## config.mk

```make
export PLATFORM = asap7
export DESIGN_NAME = ram_loader
export DESIGN_NICKNAME = d
export VERILOG_FILES = /design/src/rtl/ram_loader.sv
export SDC_FILE = /design/constraint.sdc
export NUM_CORES = 1
export LEC_CHECK = 0
export ABC_AREA = 1
export BUFFER_PORTS_ARGS = -buffer_cell BUFx4_ASAP7_75t_R
export CAP_MARGIN = 20
export CORE_MARGIN = 2.5
export CORE_UTILIZATION = 45
export CORNER = BC
export DETAILED_ROUTE_END_ITERATION = 7
export PLACE_DENSITY = 0.62
export SYNTH_ARGS = -nofsm -noshare
export SYNTH_HDL_FRONTEND = slang
export SYNTH_SLANG_ARGS = --single-unit
```

## constraint.sdc

```tcl
# times in ps, capacitances in fF
create_clock -name clk -period 570 [get_ports clk]
set_clock_uncertainty 20 [all_clocks]
set_input_delay 28.5 -clock clk [delete_from_list [all_inputs] [get_ports clk]]
set_output_delay 28.5 -clock clk [all_outputs]
set_load 0.5 [all_outputs]
```

## src/rtl/ram_loader.sv

```systemverilog
// ---------------------------------------------------------------------------
// ram_loader
//
// Writer side of the microcomputer's program RAM. Accepts DEPTH bytes over a
// valid/ready stream, writes them to addresses 0..DEPTH-1 while keeping a
// running checksum, then reads the whole RAM back and compares checksums.
// The computer is held in clear until a load has been verified.
//
// Ports:
//   clk        system clock, rising edge
//   reset      synchronous active-high reset
//   start      one-cycle pulse starting a load (IDLE/DONE/ERROR only)
//   data_in    byte to load
//   data_valid data_in is valid
//   data_ready loader can accept a byte this cycle
//   ram_we     RAM write strobe
//   ram_addr   RAM address (write or read)
//   ram_wdata  RAM write data
//   ram_rdata  RAM read data, valid one cycle after ram_addr with ram_we=0
//   cpu_clear  1 = computer held in clear
//   busy       high during LOAD and VERIFY
//   done       verified program present
//   error      readback checksum mismatch
// ---------------------------------------------------------------------------
module ram_loader #(
  parameter int ADDR_W = 4,
  parameter int DATA_W = 8,
  parameter int DEPTH  = 16
) (
  input  logic              clk,
  input  logic              reset,
  input  logic              start,
  input  logic [DATA_W-1:0] data_in,
  input  logic              data_valid,
  output logic              data_ready,
  output logic              ram_we,
  output logic [ADDR_W-1:0] ram_addr,
  output logic [DATA_W-1:0] ram_wdata,
  input  logic [DATA_W-1:0] ram_rdata,
  output logic              cpu_clear,
  output logic              busy,
  output logic              done,
  output logic              error
);

  // One extra bit so DEPTH itself is representable and the count never wraps.
  localparam int CNT_W = ADDR_W + 1;
  localparam logic [CNT_W-1:0] DEPTH_C      = CNT_W'(DEPTH);
  localparam logic [CNT_W-1:0] LAST_ADDR_C  = CNT_W'(DEPTH - 1);

  typedef enum logic [2:0] {
    IDLE,
    LOAD,
    VERIFY,
    DONE,
    ERROR
  } state_t;

  state_t             state_reg;
  logic [CNT_W-1:0]   cnt_reg;
  logic [DATA_W-1:0]  sum_w_reg;
  logic [DATA_W-1:0]  sum_r_reg;

  logic [CNT_W-1:0]   cnt_inc;
  logic [DATA_W-1:0]  sum_r_next;

  assign cnt_inc    = cnt_reg + 1'b1;
  // Carry discarded: checksum is modulo 2**DATA_W.
  assign sum_r_next = sum_r_reg + ram_rdata;

  always_ff @(posedge clk) begin
    if (reset) begin
      state_reg  <= IDLE;
      cnt_reg    <= '0;
      sum_w_reg  <= '0;
      sum_r_reg  <= '0;
      data_ready <= 1'b0;
      ram_we     <= 1'b0;
      ram_addr   <= '0;
      ram_wdata  <= '0;
      busy       <= 1'b0;
      done       <= 1'b0;
      error      <= 1'b0;
      cpu_clear  <= 1'b1;
    end else begin
      case (state_reg)
        IDLE, DONE, ERROR: begin
          if (start) begin
            state_reg  <= LOAD;
            cnt_reg    <= '0;
            sum_w_reg  <= '0;
            sum_r_reg  <= '0;
            data_ready <= 1'b1;
            busy       <= 1'b1;
            done       <= 1'b0;
            error      <= 1'b0;
            cpu_clear  <= 1'b1;
          end
        end

        LOAD: begin
          ram_we <= 1'b0;
          if (cnt_reg == DEPTH_C) begin
            // Reached only in the cycle carrying the final write strobe;
            // present address 0 straight away so VERIFY reads on its first cycle.
            state_reg  <= VERIFY;
            cnt_reg    <= '0;
            data_ready <= 1'b0;
            ram_addr   <= '0;
          end else if (data_valid && data_ready) begin
            sum_w_reg  <= sum_w_reg + data_in;
            ram_we     <= 1'b1;
            ram_addr   <= cnt_reg[ADDR_W-1:0];
            ram_wdata  <= data_in;
            cnt_reg    <= cnt_inc;
            data_ready <= (cnt_inc < DEPTH_C);
          end
        end

        VERIFY: begin
          // cnt_reg is the cycle index k within VERIFY: address k is on the
          // bus during cycle k and its data is captured at the end of cycle k+1.
          if (cnt_reg != '0) begin
            sum_r_reg <= sum_r_next;
          end
          if (cnt_reg < LAST_ADDR_C) begin
            ram_addr <= cnt_inc[ADDR_W-1:0];
          end
          if (cnt_reg == DEPTH_C) begin
            busy <= 1'b0;
            // Compare against the sum including this cycle's final capture.
            if (sum_r_next == sum_w_reg) begin
              state_reg <= DONE;
              done      <= 1'b1;
              cpu_clear <= 1'b0;
            end else begin
              state_reg <= ERROR;
              error     <= 1'b1;
              cpu_clear <= 1'b1;
            end
          end else begin
            cnt_reg <= cnt_inc;
          end
        end

        default: begin
          state_reg <= IDLE;
        end
      endcase
    end
  end

endmodule

```

==> flow_summary_export.csv, run 1 <==
group,metric,value,unit
synth,syn_area,48.5,sq um
flow_run,drv_cap,0,
clock_tree,clockRootBuffer,"BUFx2",
clock_tree,cts.path.max_buffers,2,
worst_setup_path,critPathSlowestCell,"DFFHQNx1",
sta,slew_violations,0,
run_status,run_status,"finished, final reports clean",
routing,m3_length,418,microns
worst_setup_path,cp_cell_sequence,"NOR2x1 -> INVx1 -> OA21x2 -> OAI22x1 -> NAND2x1 -> AO21x1 -> OAI21x1 -> FAx1 -> FAx1 -> XOR2x2 -> XOR2x2 -> AND2x2 -> AO21x1 -> AND2x2",
synth,synth_compound_area_share,24.7,%
placement,routabilityCongestion,0.520,
worst_setup_path,r2r_slack,250,ps
worst_setup_path,path_depth,14,
routing,wl_m2,372,microns
finish,n_antenna_cell,0,
pwr,leakage,35.8,nW
synth,synth_xor_area_share,9.65,%
hold_path,worst_hold_startpoint,"reset",
pwr,irDropWorstVdd,2720,uV
synth,yosysSeqAreaShare,25.3,%
clock_tree,cts_max_level,2,
sta,layout_min_cycle_time,320,ps
clock_tree,numCtsBuffers,5,
floorplan,dieArea,237,sq um
global_route,grt_max_degree,32,
finish,drive_above_1_share,33.9,%
routing,wl_per_cell,1.74,microns
finish,multiInputGateArea,32.0,sq um
synth,synthAdderAreaFrac,1.68,%
hold_path,hold-path-cell-count,4,
synth,yosys_warnings,1,
finish,area_growth,12.4,%
synth,synth_area_per_cell,0.118,sq um
routing,dr_wl_m4,89,microns
worst_setup_path,critPathCaptureType,"flop",
placement,port_buffers,37,
finish,nets,471,
routing,highest_layer,"M5",
worst_setup_path,r2r-end,"sum_w_reg[7]",
global_route,grt_pass1_vias,3088,
clock_tree,cts_tree,"done",
synth,syn-num-nets,434,
sta,tightest_slew,144,ps
sta,finalHoldViolations,0,
routing,ant_nets,0,
synth,syn_inst,410,
hold_path,worst_hold_path.endpoint,"cnt_reg[3]",
floorplan,rows,37,
sta,rsz0062_at_grt,"no",
worst_setup_path,r2r_start,"sum_w_reg[0]",
pwr,power_density,11600,nW/um^2
sta,max_freq,3130,MHz
floorplan,io_pins,38,
placement,dp_hpwl,713,microns
routing,drc,0,
finish,fillers,569,
sta,worst_slack,250,ps
sta,max-slew-margin-rel,55.0,%
floorplan,fp.dieH,15.4,microns
sta,setup_violations,0,
worst_setup_path,crit_type,"reg2reg",
worst_setup_path,arrival,332,ps
routing,viasPerCell,6.26,
finish,stdcell_area,54.5,sq um
worst_setup_path,path_max_fanout,3,
clock_tree,clock_latency,41,ps
synth,synth_comb_area_leader,"simple AND/OR/NAND/NOR gates",
worst_setup_path,cp-start-kind,"flop",
routing,vias,3267,
routing,drt_iter0_drc,46,
clock_tree,post-cts-setup-buffers,0,
synth,synthFlopType,"DFFHQNx1",
clock_tree,clk_pin_slew,30,ps
hold_path,worst_hold_path_type,"in2reg",
floorplan,start_util,47.0,%
synth,synthSimpleGateAreaFrac,30.0,%
synth,ys_ff_latch,42,
sta,setup_tns,0,ps
worst_setup_path,cp_num_buf_inv,1,
worst_setup_path,critPathMaxStageDelay,51,ps
worst_setup_path,crit_family,"compound AO/OA/AOI/OAI gates",
clock_tree,hold_buffers,3,
global_route,grt_pass1_wl,1460,microns
global_route,grt_usage,4.76,%
routing,dr.pass1.iters,2,
clock_tree,cts_sinks,42,
pwr,power,0.000632,W
worst_setup_path,ff2ff_path_depth,14,
sta,whs,5.44,ps
finish,regArea,12.2,sq um
placement,placed_area,53.5,sq um
global_route,grt_overflow,0,
routing,drt-total-wl,906,microns
sta,period_share,56.1,%
synth,ys_types,32,
floorplan,core_area,103,sq um
floorplan,die_width,15.4,microns
worst_setup_path,cp.required,582,ps
placement,pre_cts_ws,240,ps
clock_tree,cts_resized,0,
synth,async_reset_ff_share,0,%
cell families (layout without fill, tap and decap cells):
family                     after synthesis  in the layout
adders and majority gates                4              4
AOI/OAI and AO/OA                      108            108
xor gates and xnor gates                29             29
DFF                                     42             42
and+or+nand+nor                        147            147
buffers and inverters                   80            118
cell usage in the layout (no fill, tap or decap), types with 13 or more instances in the layout:
master / count
INVx1: 55
NAND2x1: 48
NOR2x1: 45
DFFHQNx1: 42
BUFx4: 37
AOI21x1: 27
OAI21x1: 24
AO21x1: 23
XOR2x2: 19
AND2x2: 18
OA211x2: 16
INVx2: 13
synth_stat cells, types with 6 or more instances:
library cell,n,area (sq um)
OA211x2,16,1.87
XNOR2x2,8,1.28
NAND2x2,6,0.875
NOR2x1,45,3.94
DFFHQNx1,42,12.2
AO22x1,8,1.05
XOR2x2,19,3.05
AND2x2,18,1.57
OAI21x1,24,2.80
NOR2x2,8,1.17
AO21x1,23,2.01
AOI21x1,27,3.15
NAND2x1,48,4.20
BUFx2,8,0.583
AND3x1,7,0.612
OA21x2,8,0.816
INVx2,13,0.758
INVx1,55,2.41
final cells by class:
cell class | count | share of cell area (%)
tap | 74 | 3.96
timing repair buffer | 40 | 7.33
inverter | 70 | 6.08
clock buffer | 8 | 1.31
multi-input combinational | 288 | 58.8
sequential | 42 | 22.5
worst reg2reg max path, stage delays in order (launching register included):
cell      delay, ps
DFFHQNx1         51
NOR2x1           13
INVx1            15
OA21x2           19
OAI22x1          11
NAND2x1          17
AO21x1           19
OAI21x1          12
FAx1             23
FAx1             21
XOR2x2           29
XOR2x2           23
AND2x2           14
AO21x1           11
AND2x2           14
where the power goes:
part	internal [W]	total, W	switching, W	leakage (nW)
clock	0.0000245	0.0000632	0.0000386	0.478
sequential	0.000163	0.000190	0.0000275	6.83
combinational	0.000171	0.000378	0.000208	28.5
total	0.000358	0.000632	0.000274	35.8
routing by layer:
layer  global-route usage, %  up-vias
M5                      1.07        0
M1                         -     1367
M6                         0        0
M2                      10.6     1760
M3                      8.99      119
M7                         0        -
M4                      2.55       21
worst max path at each step:
stage | start | end | slack (ps)
3_5_place_dp | data_in[0] | sum_w_reg[7] | 240
2_1_floorplan | sum_w_reg[0] | sum_w_reg[7] | 261
4_1_cts | sum_w_reg[0] | sum_w_reg[7] | 250
5_1_grt | sum_w_reg[0] | sum_w_reg[7] | 240
3_3_place_gp | data_in[0] | sum_w_reg[7] | 243
6_report | sum_w_reg[0] | sum_w_reg[7] | 250
metrics by stage:
| step | cells | utilization, % |
|---|---|---|
| 5_1_grt | 522 | 52.9 |
| 4_1_cts | 522 | 52.9 |
| 6_report | 522 | 52.9 |
| 2_1_floorplan | 410 | - |
| 3_5_place_dp | 511 | 52.0 |
| 3_3_place_gp | 511 | 52.0 |
No activity file was read; power rests on OpenSTA's default activity.
==> inputs of run 2 (changes only) <==
--- a/config.mk
+++ b/config.mk
@@ -5,14 +5,14 @@
 export SDC_FILE = /design/constraint.sdc
 export NUM_CORES = 1
 export LEC_CHECK = 0
-export ABC_AREA = 1
+export ABC_AREA = 0
 export BUFFER_PORTS_ARGS = -buffer_cell BUFx4_ASAP7_75t_R
 export CAP_MARGIN = 20
 export CORE_MARGIN = 2.5
 export CORE_UTILIZATION = 45
 export CORNER = BC
 export DETAILED_ROUTE_END_ITERATION = 7
-export PLACE_DENSITY = 0.62
+export PLACE_DENSITY = 0.63
 export SYNTH_ARGS = -nofsm -noshare
 export SYNTH_HDL_FRONTEND = slang
 export SYNTH_SLANG_ARGS = --single-unit
==> constraint.sdc (replaced) <==
# times in ps, capacitances in fF
create_clock -name clk -period 320 [get_ports clk]
set_clock_uncertainty 20 [all_clocks]
set_input_delay 16 -clock clk [delete_from_list [all_inputs] [get_ports clk]]
set_output_delay 16 -clock clk [all_outputs]
set_load 0.5 [all_outputs]
==> run 2 against run 1 <==
Worst hold slack worse by 2.6 ps. Maximum frequency up 5.4%. First-iteration DRC count is 11% higher. Clock-buffer cell count shrank 1. Sequential share of layout area rose by 2.1 points. Critical path depth shrank 4. Cell area fell by 8.5%. Sequential power up 15%. Die area shrank 8.0%. Non-clock buffer count increased by 21. Routed wire length fell by 5.0%.
==> flow_summary_export.csv, run 2 <==
group,metric,value,unit
synth,syn_area,42.8,sq um
synth,syn_inst,346,
clock_tree,clk_pin_slew,32,ps
synth,syn-num-nets,370,
sta,worst_slack,16.7,ps
placement,pre_cts_ws,18.3,ps
routing,drt_iter0_drc,51,
pwr,power,0.000518,W
synth,yosysSeqAreaShare,28.6,%
synth,synth_compound_area_share,23.6,%
pwr,irDropWorstVdd,3050,uV
routing,m3_length,390,microns
routing,dr.pass1.iters,2,
finish,nets,420,
floorplan,fp.dieH,14.7,microns
sta,tightest_slew,98.9,ps
global_route,grt_pass1_wl,1390,microns
pwr,leakage,34.3,nW
floorplan,core_area,91.3,sq um
placement,dp_hpwl,662,microns
clock_tree,cts_resized,0,
floorplan,dieArea,218,sq um
placement,port_buffers,37,
sta,slew_violations,0,
worst_setup_path,path_max_fanout,5,
synth,synthSimpleGateAreaFrac,22.4,%
hold_path,worst_hold_path_type,"in2reg",
clock_tree,cts_max_level,2,
clock_tree,cts_sinks,42,
synth,yosysMostFrequentCell,"INVx1",
routing,wl_per_cell,1.84,microns
synth,synthAdderAreaFrac,4.06,%
synth,async_reset_ff_share,0,%
worst_setup_path,critPathCaptureType,"flop",
sta,period_share,94.8,%
routing,vias,2982,
routing,drt-total-wl,861,microns
global_route,grt_pass1_vias,2785,
worst_setup_path,cp-start-kind,"flop",
routing,dr_wl_m4,89,microns
floorplan,rows,35,
placement,routabilityCongestion,0.553,
sta,finalHoldViolations,0,
finish,n_antenna_cell,0,
routing,highest_layer,"M5",
pwr,power_density,10400,nW/um^2
synth,ys_top_cells_by_area,"DFFHQNx1, XNOR2x2, OA21x2",
synth,synth_area_per_cell,0.124,sq um
global_route,grt_overflow,0,
synth,synth_common_cells,"INVx1, DFFHQNx1, OA21x2",
run_status,run_status,"finished, final reports clean",
worst_setup_path,cp.required,342,ps
global_route,grt_usage,4.88,%
sta,max_freq,3300,MHz
synth,synth_xor_area_share,12.5,%
clock_tree,cts.path.max_buffers,2,
worst_setup_path,arrival,325,ps
floorplan,io_pins,38,
floorplan,start_util,46.8,%
synth,yosys_warnings,1,
synth,ys_types,39,
sta,setup_violations,0,
routing,ant_nets,0,
clock_tree,clock_latency,42,ps
routing,drc,0,
sta,setup_tns,0,ps
synth,ys_ff_latch,42,
sta,layout_min_cycle_time,303,ps
worst_setup_path,crit_type,"reg2reg",
flow_run,drv_cap,0,
synth,synthFlopType,"DFFHQNx1",
synth,synth_top_area_share,28.6,%
finish,mostFrequentLayoutCell,"INVx1",
global_route,grt_max_degree,19,
synth,yosysTopAreaCell,"DFFHQNx1",
synth,synth_comb_area_leader,"compound AO/OA/AOI/OAI gates",
clock_tree,cts_tree,"done",
sta,rsz0062_at_grt,"no",
finish,layout_common_cells,"INVx1, DFFHQNx1, BUFx4",
clock_tree,clockRootBuffer,"BUFx2",
floorplan,die_width,14.7,microns
finish,area_growth,16.5,%
clock_tree,numCtsBuffers,5,
routing,viasPerCell,6.39,
routing,wl_m2,358,microns
sta,max-slew-margin-rel,69.1,%
finish,drive_above_1_share,46.9,%
-- run 2: cell types whose count changed in the layout (fill, tap and decap cells not counted), moves of 9 or more --
| cell | before | now |
|---|---|---|
| AND3x1 | 7 | 16 |
| AOI21x1 | 27 | 5 |
| BUFx2 | 8 | 22 |
| INVx2 | 13 | 0 |
| NAND2x1 | 48 | 12 |
| NOR2x1 | 45 | 21 |
| OA21x2 | 8 | 23 |
| OAI21x1 | 24 | 3 |
| OR2x2 | 2 | 13 |
| XNOR2x2 | 8 | 21 |
| XOR2x2 | 19 | 7 |
-- run 2: what timing repair did --
action	in CTS	in global routing
hold buffers	16	0
setup buffers	0	0
hold endpoints to repair	22	0
setup endpoints to repair	0	0
-- run 2: path summary, 6_finish.rpt --
check	to	cells past startpoint	slack, ps	start
setup / recovery	error	10	17	sum_r_reg[0]
hold / removal	sum_r_reg[5]	4	3	ram_rdata[5]
setup reg to reg	error	10	17	sum_r_reg[0]
hold reg to reg	data_ready	1	26	data_ready
-- run 2: where the power goes --
part           switching, W  leakage [nW]  internal (W)
combinational     0.0000736          26.7     0.0000844
sequential       0.00000664          6.85      0.000213
clock             0.0000722         0.766     0.0000687
-- run 2: layout make-up --
type | count | area, sq um
Tap cell | 70 | 2.04
Clock buffer | 7 | 0.875
Inverter | 50 | 2.19
Fill cell | 483 | 41.5
Multi-Input combinational cell | 236 | 26.8
Timing Repair Buffer | 61 | 5.64
Clock inverter | 1 | 0.0729
Sequential cell | 42 | 12.2
-- run 2: critical path, stage by stage, from the launching register on --
cell and delay (ps):
DFFHQNx1 46, INVx1 14, AND2x2 20, FAx1 46, XNOR2x2 29, AND4x1 22
OA211x2 20, AO21x2 12, AND5x2 35, NOR3x1 17, AO21x2 20
-- run 2: per-layer routing --
metal	vias to the layer above	global-route usage, %
M5	0	1.09
M6	0	0
M2	1618	11.1
M1	1236	-
M3	110	8.99
M7	-	0
M4	18	2.59
-- run 2: cell families (layout without fill, tap and decap cells) --
kind of cell / count (synthesis) / in the layout
AO/OA/AOI/OAI: 90 / 90
flip-flops: 42 / 42
buffers and inverters: 68 / 119
adder cells (fa/ha/maj): 11 / 11
XOR/XNOR: 33 / 33
AND/OR/NAND/NOR: 102 / 102
-- run 2: stage by stage --
| step | instances | hold slack, ps | instance area (sq um) | util [%] |
|---|---|---|---|---|
| final | 467 | 2.81 | 49.8 | 54.6 |
| after global routing | 467 | 1.76 | 49.8 | 54.6 |
| after CTS | 467 | 2.23 | 49.8 | 54.6 |
| after detailed placement | 443 | 20.6 | 47.7 | 52.2 |
| after global placement | 443 | 20.0 | 47.7 | 52.2 |
| after floorplan | 346 | 10.4 | 42.8 | - |
==> inputs of run 3 (changes only) <==
--- a/config.mk
+++ b/config.mk
@@ -9,10 +9,10 @@
 export BUFFER_PORTS_ARGS = -buffer_cell BUFx4_ASAP7_75t_R
 export CAP_MARGIN = 20
 export CORE_MARGIN = 2.5
-export CORE_UTILIZATION = 45
+export CORE_UTILIZATION = 40
 export CORNER = BC
 export DETAILED_ROUTE_END_ITERATION = 7
-export PLACE_DENSITY = 0.63
+export PLACE_DENSITY = 0.57
 export SYNTH_ARGS = -nofsm -noshare
 export SYNTH_HDL_FRONTEND = slang
 export SYNTH_SLANG_ARGS = --single-unit
==> run 3 against run 2 <==
Routed wire length is 0.70% higher. Sequential share of layout area fell by 0.10 points. Highest routed layer unchanged. Maximum frequency is 0.65% higher. Worst hold slack gained 0.28 ps. Clock power is essentially flat. Critical path depth stayed put.
==> flow_summary_export.csv, run 3 (synthesis results as in run 2) <==
group,metric,value,unit
worst_setup_path,crit_type,"reg2reg",
finish,nets,421,
worst_setup_path,critPathCaptureType,"flop",
global_route,grt_pass1_vias,2817,
floorplan,fp.dieH,15.3,microns
routing,viasPerCell,6.21,
hold_path,worst_hold_startpoint,"ram_rdata[5]",
sta,finalHoldViolations,0,
placement,placedCellCount,448,
clock_tree,cts_sinks,42,
clock_tree,clk_pin_slew,32,ps
run_status,run_status,"finished, final reports clean",
floorplan,dieArea,235,sq um
finish,stdcell_area,50.0,sq um
finish,mostFrequentLayoutCell,"INVx1",
worst_setup_path,cp_cell_sequence,"INVx1 -> AND2x2 -> FAx1 -> XNOR2x2 -> AND4x1 -> OA211x2 -> AO21x2 -> AND5x2 -> NOR3x1 -> AO21x2",
sta,max_freq,3320,MHz
routing,ant_nets,0,
worst_setup_path,startpoint,"sum_r_reg[0]",
worst_setup_path,critPathSlowestCell,"FAx1",
clock_tree,numCtsBuffers,5,
floorplan,io_pins,38,
placement,port_buffers,37,
clock_tree,cts_max_level,2,
sta,setup_violations,0,
clock_tree,cts_tree,"done",
routing,wl_per_cell,1.84,microns
finish,layout_common_cells,"INVx1, DFFHQNx1, BUFx4",
routing,vias,2930,
worst_setup_path,cp_num_buf_inv,1,
pwr,leakage,34.3,nW
clock_tree,clock_latency,42,ps
sta,slew_violations,0,
worst_setup_path,arrival,325,ps
global_route,grt_pass1_wl,1410,microns
routing,dr.pass1.iters,3,
worst_setup_path,critPathMostFrequentCell,"AO21x2",
worst_setup_path,crit_family,"simple AND/OR/NAND/NOR gates",
placement,routabilityCongestion,0.550,
worst_setup_path,cp-start-kind,"flop",
clock_tree,cts.path.max_buffers,2,
sta,setup_tns,0,ps
floorplan,start_util,41.7,%
worst_setup_path,path_max_fanout,5,
flow_run,drv_cap,0,
sta,tightest_slew,102,ps
placement,dp_hpwl,681,microns
finish,n_antenna_cell,0,
worst_setup_path,critPathMaxStageDelay,47,ps
sta,period_share,94.2,%
routing,drt-total-wl,867,microns
clock_tree,cts_resized,0,
sta,rsz0062_at_grt,"no",
placement,placed_area,47.9,sq um
finish,final_cells,472,
global_route,grt_max_degree,22,
hold_path,worst_hold_path_type,"in2reg",
clock_tree,clockRootBuffer,"BUFx2",
global_route,grt_overflow,0,
pwr,irDropWorstVdd,2890,uV
floorplan,core_area,102,sq um
routing,drt_iter0_drc,48,
floorplan,rows,37,
pwr,power,0.000519,W
worst_setup_path,r2r_start,"sum_r_reg[0]",
finish,area_growth,17.0,%
routing,drc,0,
pwr,power_density,10400,nW/um^2
floorplan,die_width,15.3,microns
sta,layout_min_cycle_time,301,ps
global_route,grt_usage,4.59,%
worst_setup_path,cp.required,343,ps
sta,max-slew-margin-rel,68.0,%
finish,drive_above_1_share,47.0,%
[run 3: per-stage QoR]
| stage | hold slack (ps) | util, % | worst slack, ps |
|---|---|---|---|
| global placement | 18.8 | 46.8 | 22.1 |
| CTS | 1.74 | 48.8 | 18.1 |
| detailed placement | 19.6 | 46.8 | 18.6 |
| global route | 1.41 | 48.8 | 7.71 |
| finish | 3.09 | 48.8 | 18.7 |
| floorplan | 10.4 | - | 30.2 |
[run 3: layout make-up]
type,instances,area (sq um)
fillers,589,52.5
multi-input cells,236,26.8
flip-flops and latches,42,12.2
repair buffers,62,5.73
inverters,50,2.19
well taps,74,2.16
clock buffers,7,0.875
clock inverters,1,0.0729
[run 3: where the power goes]
part           internal, W  leakage (nW)  switching [W]  total [W]
clock            0.0000687         0.766      0.0000726   0.000141
combinational    0.0000848          26.7      0.0000734   0.000158
sequential        0.000213          6.85     0.00000701   0.000220
[run 3: layer usage]
layer	wire length (microns)	part of all wire (%)	track usage (%)	vias to the layer above
M7	0	0	0	-
M5	27	3.1	1.27	0
M2	394	45	10.7	1574
M6	0	0	0	0
M4	80	9.2	2.32	17
M3	365	42	8.16	99
M1	-	-	-	1240
[run 3: timing repair]
| action | CTS | global route |
|---|---|---|
| hold buffers | 16 | 0 |
| endpoints found under the hold margin | 24 | 0 |
| setup buffers | 0 | 0 |
[run 3: worst paths after layout]
kind / to / slack [ps] / cells past startpoint
hold reg to reg: data_ready / 25 / 1
setup / recovery: error / 19 / 10
setup reg to reg: error / 19 / 10
hold / removal: sum_r_reg[5] / 3 / 4
[run 3: worst register-to-register path, stage by stage, from the launching register on]
cell      delay, ps
DFFHQNx1         46
INVx1            14
AND2x2           20
FAx1             47
XNOR2x2          29
AND4x1           21
OA211x2          20
AO21x2           13
AND5x2           35
NOR3x1           18
AO21x2           20
